===== src/rtl/signed_cnt_seq_pkg.sv =====
// Shared types and helpers for the signed count sequencer.
// Optional build macro: SIGNED_CNT_SEQ_DOWN_EN (adds down-count direction).
package signed_cnt_seq_pkg;

  typedef enum logic [1:0] {
    ST_IDLE = 2'd0,
    ST_RUN  = 2'd1,
    ST_DONE = 2'd2
  } state_t;

  localparam int DEF_WIDTH = 4;
  localparam int DEF_REP_W = 3;

  // Bound compares are done on values sign-extended to this width so any
  // WIDTH+1-bit candidate fits without wrap.
  localparam int CMP_W = 33;

  // True when val lies beyond lim in the counting direction:
  // above lim when counting up, below lim when counting down.
  function automatic logic past_end(input logic signed [CMP_W-1:0] val,
                                    input logic signed [CMP_W-1:0] lim,
                                    input logic                    down);
    past_end = down ? (val < lim) : (val > lim);
  endfunction

endpackage


===== src/rtl/signed_cnt_seq_cnt_core.sv =====
// Loadable signed counter. load has priority over en. nxt is the WIDTH+1-bit
// signed candidate (q +/- step) so the sequencer can bound-check it before
// enabling the update; only the low WIDTH bits are ever stored.
module signed_cnt_core #(
  parameter int WIDTH = 4
) (
  input  logic             clk,
  input  logic             clr_n,
  input  logic             load,
  input  logic             en,
  input  logic             down,
  input  logic [WIDTH-1:0] load_val,
  input  logic [WIDTH-2:0] step,
  output logic [WIDTH-1:0] q,
  output logic [WIDTH:0]   nxt
);

  logic signed [WIDTH:0] q_x;
  logic signed [WIDTH:0] step_x;

  assign q_x    = {q[WIDTH-1], q};
  assign step_x = {2'b00, step};
  assign nxt    = down ? (q_x - step_x) : (q_x + step_x);

  // Count register: clear, load a new pass start, or advance by one step.
  always_ff @(posedge clk or negedge clr_n) begin
    if (!clr_n) begin
      q <= '0;
    end else if (load) begin
      q <= load_val;
    end else if (en) begin
      q <= nxt[WIDTH-1:0];
    end
  end

endmodule


===== src/rtl/signed_cnt_seq.sv =====
// Signed counter sequencer: runs start..end by step, rep passes, with
// pause/abort and busy/done/err status. Optional macro SIGNED_CNT_SEQ_DOWN_EN
// adds a dir input (1 = count down toward end).
// Handshake: start is a level request sampled only in IDLE; a program is
// accepted on the edge that moves to RUN (busy rises with the first q), and
// rejected programs give a one-cycle err pulse instead.
module signed_cnt_seq
  import signed_cnt_seq_pkg::*;
#(
  parameter int WIDTH = DEF_WIDTH,
  parameter int REP_W = DEF_REP_W
) (
  input  logic             clk,
  input  logic             clr_n,
  input  logic             start,
  input  logic [WIDTH-1:0] cfg_start,
  input  logic [WIDTH-1:0] cfg_end,
  input  logic [WIDTH-2:0] cfg_step,
  input  logic [REP_W-1:0] cfg_rep,
`ifdef SIGNED_CNT_SEQ_DOWN_EN
  input  logic             dir,
`endif
  input  logic             pause,
  input  logic             abort,
  output logic [WIDTH-1:0] q,
  output logic             busy,
  output logic             done,
  output logic             err,
  output logic [REP_W-1:0] pass_cnt
);

  localparam int EXT = CMP_W - WIDTH - 1;

  state_t state_q, state_d;

  logic [WIDTH-1:0] start_l, end_l;
  logic [WIDTH-2:0] step_l;
  logic [REP_W-1:0] rep_l;
  logic             down_l;
  logic             dir_in;

  logic             load, en, latch;
  logic [WIDTH-1:0] load_val;
  logic [WIDTH:0]   nxt;
  logic             busy_d, done_d, err_d;
  logic [REP_W-1:0] pass_d;

  logic signed [CMP_W-1:0] nxt_x, end_x, cs_x, ce_x;
  logic                    cfg_valid;

`ifdef SIGNED_CNT_SEQ_DOWN_EN
  assign dir_in = dir;
`else
  assign dir_in = 1'b0;
`endif

  assign nxt_x = {{EXT{nxt[WIDTH]}}, nxt};
  assign end_x = {{(EXT+1){end_l[WIDTH-1]}}, end_l};
  assign cs_x  = {{(EXT+1){cfg_start[WIDTH-1]}}, cfg_start};
  assign ce_x  = {{(EXT+1){cfg_end[WIDTH-1]}}, cfg_end};

  // A program is valid when its start is not already past its end.
  assign cfg_valid = !past_end(cs_x, ce_x, dir_in);

  signed_cnt_core #(.WIDTH(WIDTH)) u_core (
    .clk      (clk),
    .clr_n    (clr_n),
    .load     (load),
    .en       (en),
    .down     (down_l),
    .load_val (load_val),
    .step     (step_l),
    .q        (q),
    .nxt      (nxt)
  );

  // State and status registers.
  always_ff @(posedge clk or negedge clr_n) begin
    if (!clr_n) begin
      state_q  <= ST_IDLE;
      busy     <= 1'b0;
      done     <= 1'b0;
      err      <= 1'b0;
      pass_cnt <= '0;
    end else begin
      state_q  <= state_d;
      busy     <= busy_d;
      done     <= done_d;
      err      <= err_d;
      pass_cnt <= pass_d;
    end
  end

  // Program latch: captured once at acceptance so cfg_* may change freely
  // during a run. Zero step and zero repeat are stored as one.
  always_ff @(posedge clk or negedge clr_n) begin
    if (!clr_n) begin
      start_l <= '0;
      end_l   <= '0;
      step_l  <= '0;
      rep_l   <= '0;
      down_l  <= 1'b0;
    end else if (latch) begin
      start_l <= cfg_start;
      end_l   <= cfg_end;
      step_l  <= (cfg_step == '0) ? (WIDTH-1)'(1) : cfg_step;
      rep_l   <= (cfg_rep == '0) ? REP_W'(1) : cfg_rep;
      down_l  <= dir_in;
    end
  end

  // Next-state and counter control: abort beats pause beats counting; a pass
  // that would step past end either restarts at start or finishes the run.
  always_comb begin
    state_d  = state_q;
    load     = 1'b0;
    en       = 1'b0;
    latch    = 1'b0;
    load_val = start_l;
    busy_d   = busy;
    done_d   = 1'b0;
    err_d    = 1'b0;
    pass_d   = pass_cnt;
    case (state_q)
      ST_IDLE: begin
        if (start) begin
          if (cfg_valid) begin
            latch    = 1'b1;
            load     = 1'b1;
            load_val = cfg_start;
            pass_d   = '0;
            busy_d   = 1'b1;
            state_d  = ST_RUN;
          end else begin
            err_d = 1'b1;
          end
        end
      end
      ST_RUN: begin
        if (abort) begin
          busy_d  = 1'b0;
          state_d = ST_IDLE;
        end else if (!pause) begin
          if (!past_end(nxt_x, end_x, down_l)) begin
            en = 1'b1;
          end else begin
            pass_d = pass_cnt + REP_W'(1);
            if (pass_d == rep_l) begin
              busy_d  = 1'b0;
              done_d  = 1'b1;
              state_d = ST_DONE;
            end else begin
              load = 1'b1;
            end
          end
        end
      end
      ST_DONE: begin
        state_d = ST_IDLE;
      end
      default: begin
        state_d = ST_IDLE;
      end
    endcase
  end

endmodule


===== config.mk =====
export PLATFORM = ihp-sg13g2
export DESIGN_NAME = signed_cnt_seq
export DESIGN_NICKNAME = d
export VERILOG_FILES = /design/src/rtl/signed_cnt_seq_pkg.sv /design/src/rtl/signed_cnt_seq_cnt_core.sv /design/src/rtl/signed_cnt_seq.sv
export SDC_FILE = /design/constraint.sdc
export NUM_CORES = 1
export LEC_CHECK = 0
export ABC_AREA = 1
export CAP_MARGIN = 20
export CORE_AREA = 24 24 96 99
export CTS_CLUSTER_DIAMETER = 30
export DETAILED_ROUTE_END_ITERATION = 16
export DIE_AREA = 0 0 120 123
export DONT_BUFFER_PORTS = 1
export PLACE_DENSITY = 0.75
export SLEW_MARGIN = 20
export SYNTH_ARGS = -nofsm -noshare
export SYNTH_HDL_FRONTEND = slang
export SYNTH_HIERARCHICAL = 1
export SYNTH_SLANG_ARGS = --single-unit

===== constraint.sdc =====
create_clock -name clk -period 1.8 [get_ports clk]
set_clock_uncertainty 0.1 [all_clocks]
set_input_delay 0.18 -clock clk [delete_from_list [all_inputs] [get_ports clk]]
set_output_delay 0.18 -clock clk [all_outputs]
set_load 0.05 [all_outputs]

# After elaboration in Yosys (flattened, before gate mapping)
# Cells that the tools add are included.
# word_totals
input_bits	19
reg_bits	26
out_inout_bits	10
word_cells	79
# classes
n_eq_ne	10
muxes	47
magnitude_cmp	2
addsub	2
n_reduce_logical	8
# op_table
operator	n
1-bit two-way mux	25
3-bit two-way mux	7
4-bit two-way mux	5
2-bit two-way mux	6
6-bit AND reduction	2
2-bit != test (second input constant)	5
3-bit != test (second input constant)	3
3-bit logical NOT	2
3-bit one-hot mux with 2 select lines	1
4-bit by 4-bit adder with 5-bit output	1
5-bit by 4-bit greater-than comparator with 1-bit output	1
5-bit AND reduction	1
4-bit greater-than comparator	1
1-bit one-hot mux with 2 select lines	2
2-bit one-hot mux with 2 select lines	1
2-bit nonzero test	2
3-bit by 1-bit adder with 3-bit output (second input constant)	1
3-bit == test	1
2-bit by 1-bit == test with 1-bit output (second input constant)	1
2-bit logical NOT	1

# Depth between registers and ports, before layout
# Gate-level depths: netlist (run 1).
# logic_depth
word_depth	8
depth_mapped	21
ltp_nobuf	21

# Modules after synthesis
# The synthesis (run 1) kept the hierarchy.
# by_module_without_submodules
module	seq_area_each_um2	area_each_um2	cells_each	instances
signed_cnt_seq	1077.8	2142.8	141	1
signed_cnt_core	196.0	620.4	50	1

# Worst setup path after synthesis (run 1)
# OpenSTA, ideal clock, no wires.
# synth_path
path_kind	reg-to-reg
from	reg step_l[0]
to	reg u_core.q[3]
synth_period_minus_slack_ps	1913
required_ps	1579
setup_time_ps	121
arrival_time_ps	1691
path_slack_ps	-113
path_buffers	0
stages_incl_launch_ff	22
path_cell_list	dfrbpq_1 > nor2_2 > nor2b_2 > nand2_1 > nand2_1 > nand2_1 > a21oi_1 > nor2_1 > nor2b_2 > nand2_2 > nand2_2 > nor2_1 > nor2_1 > nor2b_1 > nand2_1 > nand2_1 > nor2b_2 > nand2_2 > o21ai_1 > nor2_1 > a22oi_1 > nand2_1
# synth_via
elab_chain_cells	7
elab_cells_between_ends	13
classes_between	add/sub: 1; order compare: 1; mux: 10; reduce/logical: 1
# synth_rtl
item	line_no	rtl
start: declaration	signed_cnt_seq.sv:37	logic [WIDTH-2:0] step_l;
start signal: assignment	signed_cnt_seq.sv:106	step_l <= (cfg_step == '0) ? (WIDTH-1)'(1) : cfg_step;
4-bit by 4-bit adder with 5-bit output (*)	signed_cnt_seq_cnt_core.sv:23	assign nxt = down ? (q_x - step_x) : (q_x + step_x);
named net nxt[3]	signed_cnt_seq.sv:44	logic [WIDTH:0] nxt;
5-bit by 4-bit greater-than comparator with 1-bit output (*)	signed_cnt_seq_pkg.sv:23	past_end = down ? (val < lim) : (val > lim);
1-bit two-way mux (*)	signed_cnt_seq.sv:144	if (!past_end(nxt_x, end_x, down_l)) begin
1-bit two-way mux (*)	signed_cnt_seq.sv:143	end else if (!pause) begin
1-bit two-way mux (*)	signed_cnt_seq.sv:140	if (abort) begin
1-bit one-hot mux with 2 select lines (*)	signed_cnt_seq.sv:124	case (state_q)
named net load	signed_cnt_seq.sv:42	logic load, en, latch;
4-bit two-way mux or 2-bit nonzero test (tied branches)	--	
end signal: assignment	signed_cnt_seq_cnt_core.sv:30	q <= load_val;
end signal: assignment	signed_cnt_seq_cnt_core.sv:32	q <= nxt[WIDTH-1:0];
end: declaration	signed_cnt_seq_cnt_core.sv:14	output logic [WIDTH-1:0] q,
# Mark *: on every way through the listed nets, which the timed path passes. The rest lies on a longest branch. The select of a mux whose other input is x is not followed.
# A chain may end at the register's enable or synchronous reset.

# Worst setup path in the final report (run 1)
# Ends and elaborated chain as after synthesis.

==> results of run 1 <==
==> per-layer routing <==
metal / track usage, % / wire [um] / vias up
Metal1: - / - / 704
Metal2: 11.9 / 2810 / 570
Metal3: 7.18 / 2060 / 41
Metal4: 0 / 170 / 0
Metal5: 0 / 0 / -
==> where the power goes <==
part	total, uW	switching [uW]	internal, uW
clock network	245	133	113
logic	978	600	378
registers	1120	95.4	1030
total	2340	829	1520
==> layout make-up <==
class                      instances  share of cell area [%]
clock inverter                     2                   0.339
timing repair buffer              38                    11.5
clock buffer                       6                    2.48
tie                                2                   0.452
sequential                        26                    39.8
multi-input combinational        133                    39.8
inverter                          27                    5.65
==> placed cells by master (no fill, tap or decap), types with 2 or more instances in the layout <==
cell type	count
tielo	2
xor2_1	3
buf_4	5
dlygate4sd3_1	10
nor2_1	8
dfrbpq_1	24
nor2b_2	5
nor2_2	10
nor2b_1	3
a21oi_2	2
nand2_2	21
inv_1	22
buf_2	2
a22oi_1	5
nand2_1	33
dfrbpq_2	2
o21ai_1	19
nor3_1	2
a21oi_1	7
inv_4	6
nand3_1	6
xnor2_1	5
buf_1	27
==> sequential cells by signal, summed over array words and instances, names as in the netlist <==
name      cells
state_q       2
rep_l         3
err           1
u_core/q      4
end_l         4
pass_cnt      3
busy          1
start_l       4
step_l        3
done          1
==> timing repair <==
action / in CTS / in global routing
hold endpoints to repair: 34 / 1
resized for setup: 4 / 9
setup buffers: 5 / 3
pin swaps: 6 / 11
hold buffers: 9 / 1
endpoints found under the setup margin: 4 / 10
==> per-stage QoR <==
stage	instances	hold slack [ns]	TNS, ns	area (um2)
after global routing	234	0.00754	-1.34	3210
after global placement	204	0.190	-0.0184	2830
after detailed placement	204	0.190	-0.255	2830
final	234	0.0122	-0.347	3210
after floorplan	192	0.169	-0.0930	2790
after CTS	226	0.00303	-0.210	3110
==> cell families after synthesis <==
logic type             Yosys count  share of synthesized area, %
AND/OR/NAND/NOR                 92                          28.4
buffers and inverters           31                          9.65
other                            1                         0.263
XOR/XNOR                         8                          4.20
AO/OA/AOI/OAI                   33                          11.4
flip-flops                      26                          46.1
==> worst max path at each step <==
stage	start	endpoint	slack [ns]	depth (start not counted)
after floorplan	step_l[0]	u_core/q[0]	-0.02	19
after global placement	step_l[1]	u_core/q[2]	-0.01	19
after detailed placement	step_l[1]	u_core/q[3]	-0.07	22
after CTS	step_l[0]	u_core/q[2]	-0.07	20
after global routing	step_l[0]	u_core/q[3]	-0.29	17
final	step_l[0]	u_core/q[3]	-0.1	17
==> worst register-to-register path, stage delays in order, from the launching register on <==
cell      delay (ns)
dfrbpq_2        0.20
nor2_2          0.04
nor2b_2         0.07
xnor2_1         0.13
xnor2_1         0.17
xor2_1          0.22
nor2_2          0.07
nor2_2          0.06
nand2_2         0.05
nand2_2         0.04
nand2_2         0.05
nor2b_2         0.06
nand2_2         0.06
o21ai_1         0.11
buf_2           0.13
nor2_2          0.06
a22oi_1         0.10
nand2_1         0.07
==> summary.md, run 1 <==
| Metric | Value |
|---|---|
| Status | `complete, but fails checks` |
| Failing checks | `negative setup slack` |
| IO Port Bufs | `0` |
| Worst Hold Depth | `2` |
| Worst Hold Class | `primary input to flop` |
| Top cells by count, synth | `41 x nand2_1, 26 x dfrbpq_1, 20 x inv_1` |
| WP data arrival | `around 1.9 ns` |
| Worst skew pair latency | `0.20 ns` |
| H-Tree Depth | `2` |
| Top post-synthesis cells by area | `dfrbpq_1 46%, nand2_1 11%, o21ai_1 6.2%, nand2_2 5.1%, inv_1 3.9%` |
| Clk slew on worst S/H paths | `0.05 ns` |
| Pre-CTS WS | `-0.0709 ns` |
| Routed WL | `5.04 mm` |
| Setup CP Type | `flop to flop` |
| Num CTS Buffers | `5` |
| Leak | `about 0.14 uW` |
| Kind of start point of the critical path | `flop` |
| Worst-Margin Slew | `approximately 0.36 ns` |
| Crit path max-delay family | `simple AND/OR/NAND/NOR gates` |
| Initial DRC Count | `63` |
| Worst r2r dst | `u_core/q[3]` |
| Vias in the first global route | `1251` |
| Fraction of layout cells with a size suffix above 1 | `a little under a quarter` |
| Io pins | `29` |
| Number of library cell types mapped by synthesis | `25` |
| Die Wd | `120 um` |
| Global route overflow | `0` |
| ANT nets after route | `0` |
| Crit path buf inv count | `1` |
| Worst Path Required | `1.79 ns` |
| Fin. Hold Viols | `0` |
| Cell area after synthesis | `0.00276 mm2` |
| N_taps | `0` |
| Avg Cell Area, Syn | `14.5 um2` |
| Vias post-DR | `1315` |
| Max Cap Viol | `0` |
| Crit-path cells | `nor2_2 -> nor2b_2 -> xnor2_1 -> xnor2_1 -> xor2_1 -> nor2_2 -> nor2_2 -> nand2_2 -> nand2_2 -> nand2_2 -> nor2b_2 -> nand2_2 -> o21ai_1 -> buf_2 -> nor2_2 -> a22oi_1 -> nand2_1` |
| Top FF cell, synth | `dfrbpq_1` |
| Post-route setup slack | `-0.0964 ns` |
| R2R setup slack | `-0.1 ns` |
| Final period demand of the worst path | `approximately 1.9 ns` |
| Final HPWL DP | `around 3.7 mm` |
| Initial antenna violation count | `0` |
| GRT Total Usage | `4.66%` |
| Rows | `19` |
| Worst Hold End | `rep_l[2]` |
| Core area | `roughly 0.0052 mm2` |
| Cell count after synthesis | `about 190` |
| Residual DRC count | `0` |
| Peak supply drop | `8.13 mV` |
| CP Capture Type | `flop` |
| Critical-path top delay cell | `xor2_1` |
| Die area | `~0.015 mm2` |
| Wirelength per Cell | `21.5 um` |
| Number of vias per cell | `approximately 5.6` |
| FF+latch count, synth | `26` |
| Final slew viol count | `0` |
| First-pass GRT wire length | `between 7 and 8 mm` |
| Routability congestion estimate | `0.510` |
| DRT Pass-1 Iters | `5` |
| Fmax | `between 500 and 600 MHz` |
| CP peak stage delay | `0.22 ns` |
| Final period util | `105%` |
| Top-area cell type share of the netlist area | `between 40% and 50%` |
| Worst R2R Path Depth | `17` |
| Crit Path Max Fanout | `6` |
| Clock Tree Buf Depth | `2` |
| Power, Total | `2340 uW` |
| Clock sink total | `26` |
| RSZ-0062 raised after global routing | `true` |
| CTS root buffer | `buf_4` |
| Reg area | `between 0.001 and 0.0015 mm2` |
| Reg2Reg Launch Point | `step_l[0]` |
| Relative slew margins | `a little under nine tenths` |
| Area of the multi-input gates | `0.00128 mm2` |
| Dominant cell by count in the synthesized netlist | `nand2_1` |
| Fill count | `291` |
| Sequential share of the synthesized area | `46.1%` |
| Endpoints failing setup | `4` |
| Warnings from Yosys | `4` |
| TritonCTS clock tree | `built` |
| Final Util | `62.1%` |
| Area leader, netlist | `dfrbpq_1` |
| Die Y | `123 um` |
| Pin count of the biggest net entering global routing | `27` |
| Max-fanout violation count | `0` |
| Layout area overhead | `16.3%` |
| Initial core utilization | `53.4%` |
| N_diodes | `0` |
| Nets | `252` |
| Hold Path Origin | `cfg_rep[2]` |
| PwrDens | `about 730 mW/mm2` |
Power figures use the tool's default switching activity.
==> inputs of run 2 (changes only) <==
PLACE_DENSITY = not set   (was 0.75)
PLACE_DENSITY_LB_ADDON = 0.15   (was not set)
==> run 2 against run 1 <==
- the run still ends with negative setup slack unresolved
- via count down 1.6%
- sequential share of layout area unchanged
- non-clock buffer count up 5
- highest routed layer unchanged
==> summary.md, run 2 (same netlist as run 1, synthesis figures left out) <==
| Metric | Value |
|---|---|
| N_taps | `0` |
| Wirelength per Cell | `21.1 um` |
| Worst-Margin Slew | `approximately 0.34 ns` |
| Vias post-DR | `1294` |
| Final HPWL DP | `3.63 mm` |
| Worst Hold Class | `primary input to flop` |
| Fill count | `about 290` |
| Relative slew margins | `between 80% and 90%` |
| Leak | `0.137 uW` |
| Nets | `257` |
| Max-fanout violation count | `0` |
| Crit Path Max Fanout | `6` |
| Residual DRC count | `0` |
| Most frequent cells in the layout | `36 x nand2_1, 35 x buf_1, 24 x dfrbpq_1` |
| Io pins | `29` |
| Hold Path Origin | `cfg_step[1]` |
| GRT Total Usage | `4.77%` |
| Die area | `0.0148 mm2` |
| Metal2 Routed Length | `around 2.8 mm` |
| ANT nets after route | `0` |
| Finished Layout Cells | `around 240` |
| Initial antenna violation count | `0` |
| CTS root buffer | `buf_4` |
| Gr busiest metal | `Metal2` |
| Fraction of layout cells with a size suffix above 1 | `20.5%` |
| H-Tree Depth | `2` |
| First-pass GRT wire length | `between 7 and 8 mm` |
| Routed WL | `5.04 mm` |
| WP data arrival | `roughly 1.9 ns` |
| Metal2 Use GR | `11.9%` |
| Max Cap Viol | `0` |
| Placement-stage cell area | `0.00286 mm2` |
| Global route overflow | `0` |
| Final period util | `105%` |
| Clk slew on worst S/H paths | `~0.050 ns` |
| Kind of start point of the critical path | `flop` |
| Final instance area | `~0.0032 mm2` |
| Rows | `19` |
| Largest regs | `end_l x4, start_l x4, u_core/q x4` |
| IO Port Bufs | `0` |
| Endpoints failing setup | `4` |
| Commonest non-fill, non-tap cell in the layout | `nand2_1` |
| Reg2Reg Launch Point | `step_l[0]` |
| Metal4 GRT Util | `0%` |
| Pin count of the biggest net entering global routing | `27` |
| Vias in the first global route | `1282` |
| Die Wd | `~120 um` |
| Routability congestion estimate | `just over 0.5` |
| Core area | `0.00517 mm2` |
| Worst skew pair latency | `0.20 ns` |
| Status | `complete, but fails checks` |
| Worst Path Required | `1.78 ns` |
| Clock sink total | `26` |
| Setup CP Type | `flop to flop` |
| Wire length on Metal4 | `74 um` |
| Number of vias per cell | `5.41` |
| Worst hold slack | `0.00986 ns` |
| Fmax | `531 MHz` |
| Num CTS Buffers | `5` |
| WL Metal3 | `2.16 mm` |
| PwrDens | `733 mW/mm2` |
| Post-route setup slack | `-0.0822 ns` |
| Clock Tree Buf Depth | `2` |
| Inst Count DP | `209` |
| Final Util | `62.1%` |
| N_diodes | `0` |
| Layout area overhead | `16.3%` |
| Launch point of the critical path | `step_l[0]` |
| Fin. Hold Viols | `0` |
| Initial core utilization | `53.4%` |
| Final slew viol count | `0` |
| Failing checks | `negative setup slack` |
| DRT Pass-1 Iters | `4` |
| Power, Total | `2360 uW` |
| CP Capture Type | `flop` |
| Metal3 Usage GRT | `7.53%` |
| Die Y | `123 um` |
| RSZ-0062 raised after global routing | `true` |
| Initial DRC Count | `76` |
| Peak supply drop | `a little over 7 mV` |
| Final period demand of the worst path | `1.88 ns` |
| TritonCTS clock tree | `built` |
==> run 2: per-layer routing <==
metal | share of wire, % | up-vias
Metal5 | 0 | -
Metal4 | 1.5 | 0
Metal3 | 43 | 15
Metal2 | 56 | 567
Metal1 | - | 712
==> run 2: critical path, cell delays in order, from the launching register on <==
cell,delay [ns]
dfrbpq_2,0.21
nor2_2,0.04
nor2b_2,0.07
xnor2_1,0.14
xnor2_1,0.18
xor2_1,0.20
nor2_1,0.06
nor2_1,0.06
nand2_1,0.05
nand2_1,0.05
nand2_2,0.05
nor2b_2,0.07
nand2_2,0.06
o21ai_1,0.10
buf_2,0.12
nor2_2,0.06
a22oi_1,0.09
o21ai_1,0.07
==> run 2: path summary, 6_finish.rpt <==
check                               to  slack [ns]  cells after the start
setup / recovery           u_core/q[1]       -0.08                     17
hold / removal               step_l[1]        0.01                      2
setup reg to reg           u_core/q[1]       -0.08                     17
hold reg to reg               end_l[1]        0.20                      2
max in group asynchronous         busy        0.50                      4
min in group asynchronous  u_core/q[3]        0.55                      2
==> run 2: power by group <==
part,switching (uW),internal (uW),total [uW]
sequential,99.2,1030,1120
clock,136,113,249
combinational,584,398,982
==> run 2: timing repair <==
action                                  4_1_cts  5_1_grt
hold buffers                                  7        1
pin swaps                                     8        9
resized for setup                             4        4
endpoints found under the setup margin        4       10
setup buffers                                11        3
hold endpoints to repair                     32        1
==> run 2: cell type report <==
type,count,area [um2],share of cell area [%]
clock buffers,6,79.8,2.48
multi-input cells,133,1260,39.3
flip-flops and latches,26,1280,39.8
tie cells,2,14.5,0.452
clock inverters,2,10.9,0.339
inverters,27,181,5.65
repair buffers,43,386,12.0
==> run 2: per-stage QoR <==
stage | setup TNS, ns | setup WS (ns)
after floorplan | -0.0930 | -0.0250
after global placement | -0.000213 | -0.000213
after detailed placement | -0.00855 | -0.00735
after CTS | -0.0571 | -0.0218
after global routing | -1.14 | -0.254
final | -0.294 | -0.0822
==> inputs of run 3 (changes only) <==
ABC_AREA = not set   (was 1)
CORE_AREA = 24 24 88 116   (was 24 24 96 99)
DIE_AREA = 0 0 112 140   (was 0 0 120 123)
==> run 3 against run 2 <==
- wire length increased by 27%
- hold slack is essentially flat
- critical path type unchanged
- area after synthesis rose by 11%
- critical path depth shrank 1
- the flow still finishes with violations (negative setup slack)
- global-route usage grew 1.1 points
- largest cell class is now multi-input combinational cells
- total power increased by 13%
- maximum frequency shrank 2.5%
==> summary.md, run 3 <==
| Metric | Value |
|---|---|
| Status | `complete, but fails checks` |
| Failing checks | `negative setup slack` |
| Worst Path Required | `1.77 ns` |
| Final period demand of the worst path | `1.93 ns` |
| Kind of start point of the critical path | `flop` |
| Wirelength per Cell | `roughly 25 um` |
| Post-route setup slack | `-0.130 ns` |
| Initial antenna violation count | `0` |
| Critical-path top delay cell | `dfrbpq_2` |
| Initial DRC Count | `129` |
| PwrDens | `754 mW/mm2` |
| Peak supply drop | `6.64 mV` |
| Initial core utilization | `55.4%` |
| Post-synthesis simple-gate area fraction | `22.6%` |
| Pin count of the biggest net entering global routing | `19` |
| Largest regs | `end_l x4, start_l x4, u_core/q x4` |
| Top-area cell type share of the netlist area | `41.4%` |
| TritonCTS clock tree | `built` |
| Routed WL | `6.41 mm` |
| WP data arrival | `1.90 ns` |
| Clock sink total | `26` |
| Clock Tree Buf Depth | `2` |
| Relative slew margins | `86.0%` |
| Crit Path Max Fanout | `5` |
| Placement-stage cell area | `0.00320 mm2` |
| Fill count | `289` |
| Routability congestion estimate | `between 0.4 and 0.5` |
| Finished Layout Cells | `255` |
| GRT Total Usage | `5.90%` |
| Final slew viol count | `0` |
| Nets | `274` |
| Vias post-DR | `around 1600` |
| CP Capture Type | `flop` |
| Internal | `1730 uW` |
| N_taps | `0` |
| Warnings from Yosys | `4` |
| Reg power frac | `45.0%` |
| Clock share of power | `8.6%` |
| Cell area after synthesis | `approximately 0.0031 mm2` |
| Cell count after synthesis | `192` |
| Core area | `0.00555 mm2` |
| Most frequent cells in the layout | `49 x buf_1, 22 x o21ai_1, 22 x dfrbpq_1` |
| IO Port Bufs | `0` |
| Switch share | `34.8%` |
| Compound-Gate Fraction of Synth Area | `about 15%` |
| ANT nets after route | `0` |
| Leak | `0.145 uW` |
| Io pins | `29` |
| Final period util | `107%` |
| Top FF cell, synth | `dfrbpq_1` |
| First-pass GRT wire length | `10.1 mm` |
| Number of vias per cell | `about 6.1` |
| Area leader, netlist | `dfrbpq_1` |
| Inst Count DP | `223` |
| Layout area overhead | `14.7%` |
| Number of library cell types mapped by synthesis | `32` |
| CP peak stage delay | `about 0.21 ns` |
| Sw power | `927 uW` |
| Main combinational cell family by area after synthesis | `simple AND/OR/NAND/NOR gates` |
| Global route overflow | `0` |
| Max Cap Viol | `0` |
| Commonest non-fill, non-tap cell in the layout | `buf_1` |
| Residual DRC count | `0` |
| Pre-CTS WS | `-0.147 ns` |
| N_diodes | `0` |
| Final Util | `63.6%` |
| Die Y | `140 um` |
| Worst-Margin Slew | `between 0.3 and 0.4 ns` |
| Fin. Hold Viols | `0` |
| CTS root buffer | `buf_4` |
| Multiplexer area fraction after synthesis | `6.49%` |
| DRT Pass-1 Iters | `4` |
| RSZ-0062 raised after global routing | `true` |
| Clk slew on worst S/H paths | `0.05 ns` |
| Max-fanout violation count | `0` |
| Final HPWL DP | `4.77 mm` |
| Fraction of layout cells with a size suffix above 1 | `10.2%` |
| Post-synthesis xor/xnor area fraction | `6.13%` |
| Setup CP Type | `flop to flop` |
| Fmax | `518 MHz` |
| Gate power share | `46.4%` |
| Vias in the first global route | `1500` |
| Top post-synthesis cells by area | `dfrbpq_1 41%, mux2_1 6.5%, o21ai_1 6.5%, nand2_1 4.5%, buf_8 3.8%` |
| Dominant cell by count in the synthesized netlist | `dfrbpq_1` |
| Die area | `0.0157 mm2` |
| FF+latch count, synth | `26` |
| Top cells by count, synth | `26 x dfrbpq_1, 22 x o21ai_1, 19 x nand2_1` |
| Final instance area | `~0.0035 mm2` |
| Num CTS Buffers | `5` |
| Endpoints failing setup | `11` |
| H-Tree Depth | `2` |
| Avg Cell Area, Syn | `16.0 um2` |
| Die Wd | `112 um` |
| Rows | `23` |
| Worst Hold Class | `primary input to flop` |
| Most used cell, CP | `buf_1` |
| Worst skew pair latency | `0.20 ns` |
| Sequential share of the synthesized area | `41.4%` |
| Crit-path cells | `and2_1 -> nor3_2 -> a221oi_1 -> a221oi_1 -> buf_1 -> buf_1 -> buf_1 -> buf_1 -> buf_1 -> buf_1 -> buf_1 -> buf_1 -> buf_1 -> buf_1 -> or4_1 -> nand4_1` |
## run 3: cell types whose count changed in the layout (fill, tap and decap cells not counted), moves of 8 or more
| cell | change |
|---|---|
| buf_1 | +14 |
| buf_2 | +8 |
| mux2_1 | +11 |
| nand2_1 | -18 |
| nand2_2 | -17 |
| nor2_2 | -8 |
## run 3: layer usage
| metal | wire length [um] | part of all wire (%) | global-route usage [%] | vias up |
|---|---|---|---|---|
| Metal4 | 448 | 7.0 | 0.542 | 2 |
| Metal1 | - | - | - | 809 |
| Metal3 | 2160 | 34 | 6.96 | 66 |
| Metal2 | 3810 | 59 | 17.4 | 689 |
| Metal5 | 2 | 0.031 | 0 | - |
## run 3: what timing repair did
item | in CTS | in global routing
resized for setup | 5 | 2
setup buffers | 18 | 0
hold endpoints to repair | 18 | 3
pin swaps | 8 | 0
hold buffers | 2 | 3
setup endpoints to repair | 10 | 11
## run 3: worst max-delay path: cells and delay by family, from the launching register on
family	cells	cell delay [ns]
simple gates	4	0.38
buf+inv	10	0.70
compound gates	2	0.40
flops	1	0.21
## run 3: stage by stage
stage	total power, uW	setup TNS (ns)	hold slack, ns
4_1_cts	2630	-0.593	0.000827
3_3_place_gp	2230	-0.129	0.189
2_1_floorplan	2070	-0.469	0.177
5_1_grt	2850	-3.12	0.000629
3_5_place_dp	2270	-1.04	0.189
6_report	2660	-1.06	0.00956
## run 3: cell type report
type | instances | area (um2) | area share [%]
clock inverter | 2 | 10.9 | 0.308
timing repair buffer | 63 | 519 | 14.7
sequential | 26 | 1280 | 36.3
tie | 3 | 21.8 | 0.617
clock buffer | 5 | 72.6 | 2.06
inverter | 13 | 70.8 | 2.01
multi-input combinational | 143 | 1550 | 44.0
## run 3: worst paths after layout
kind | cells after the start | slack [ns] | from | end
worst max-delay path | 16 | -0.13 | u_core/q[0] | u_core/q[3]
worst min-delay path | 1 | 0.01 | cfg_end[1] | end_l[1]
worst max register to register | 16 | -0.13 | u_core/q[0] | u_core/q[3]
worst min register to register | 2 | 0.22 | start_l[3] | start_l[3]
max in group asynchronous | 2 | 0.86 | clr_n | rep_l[0]
min in group asynchronous | 1 | 0.42 | clr_n | state_q[1]
## run 3: power groups by stage
| stage | clock network (uW) | logic [uW] | registers (uW) |
|---|---|---|---|
| floorplan | 0 | 805 | 1260 |
| global placement | 0 | 1030 | 1200 |
| detailed placement | 0 | 1060 | 1210 |
| CTS | 235 | 1200 | 1200 |
| global route | 260 | 1370 | 1220 |
| finish | 230 | 1230 | 1200 |
## run 3: logic make-up (layout without fill, tap and decap cells)
kind of cell | count (synthesis) | after routing
other | 1 | 3
AO/OA/AOI/OAI | 43 | 43
multiplexers | 11 | 11
buffers and inverters | 22 | 83
flip-flops | 26 | 26
XOR/XNOR | 13 | 13
AND/OR/NAND/NOR | 76 | 76
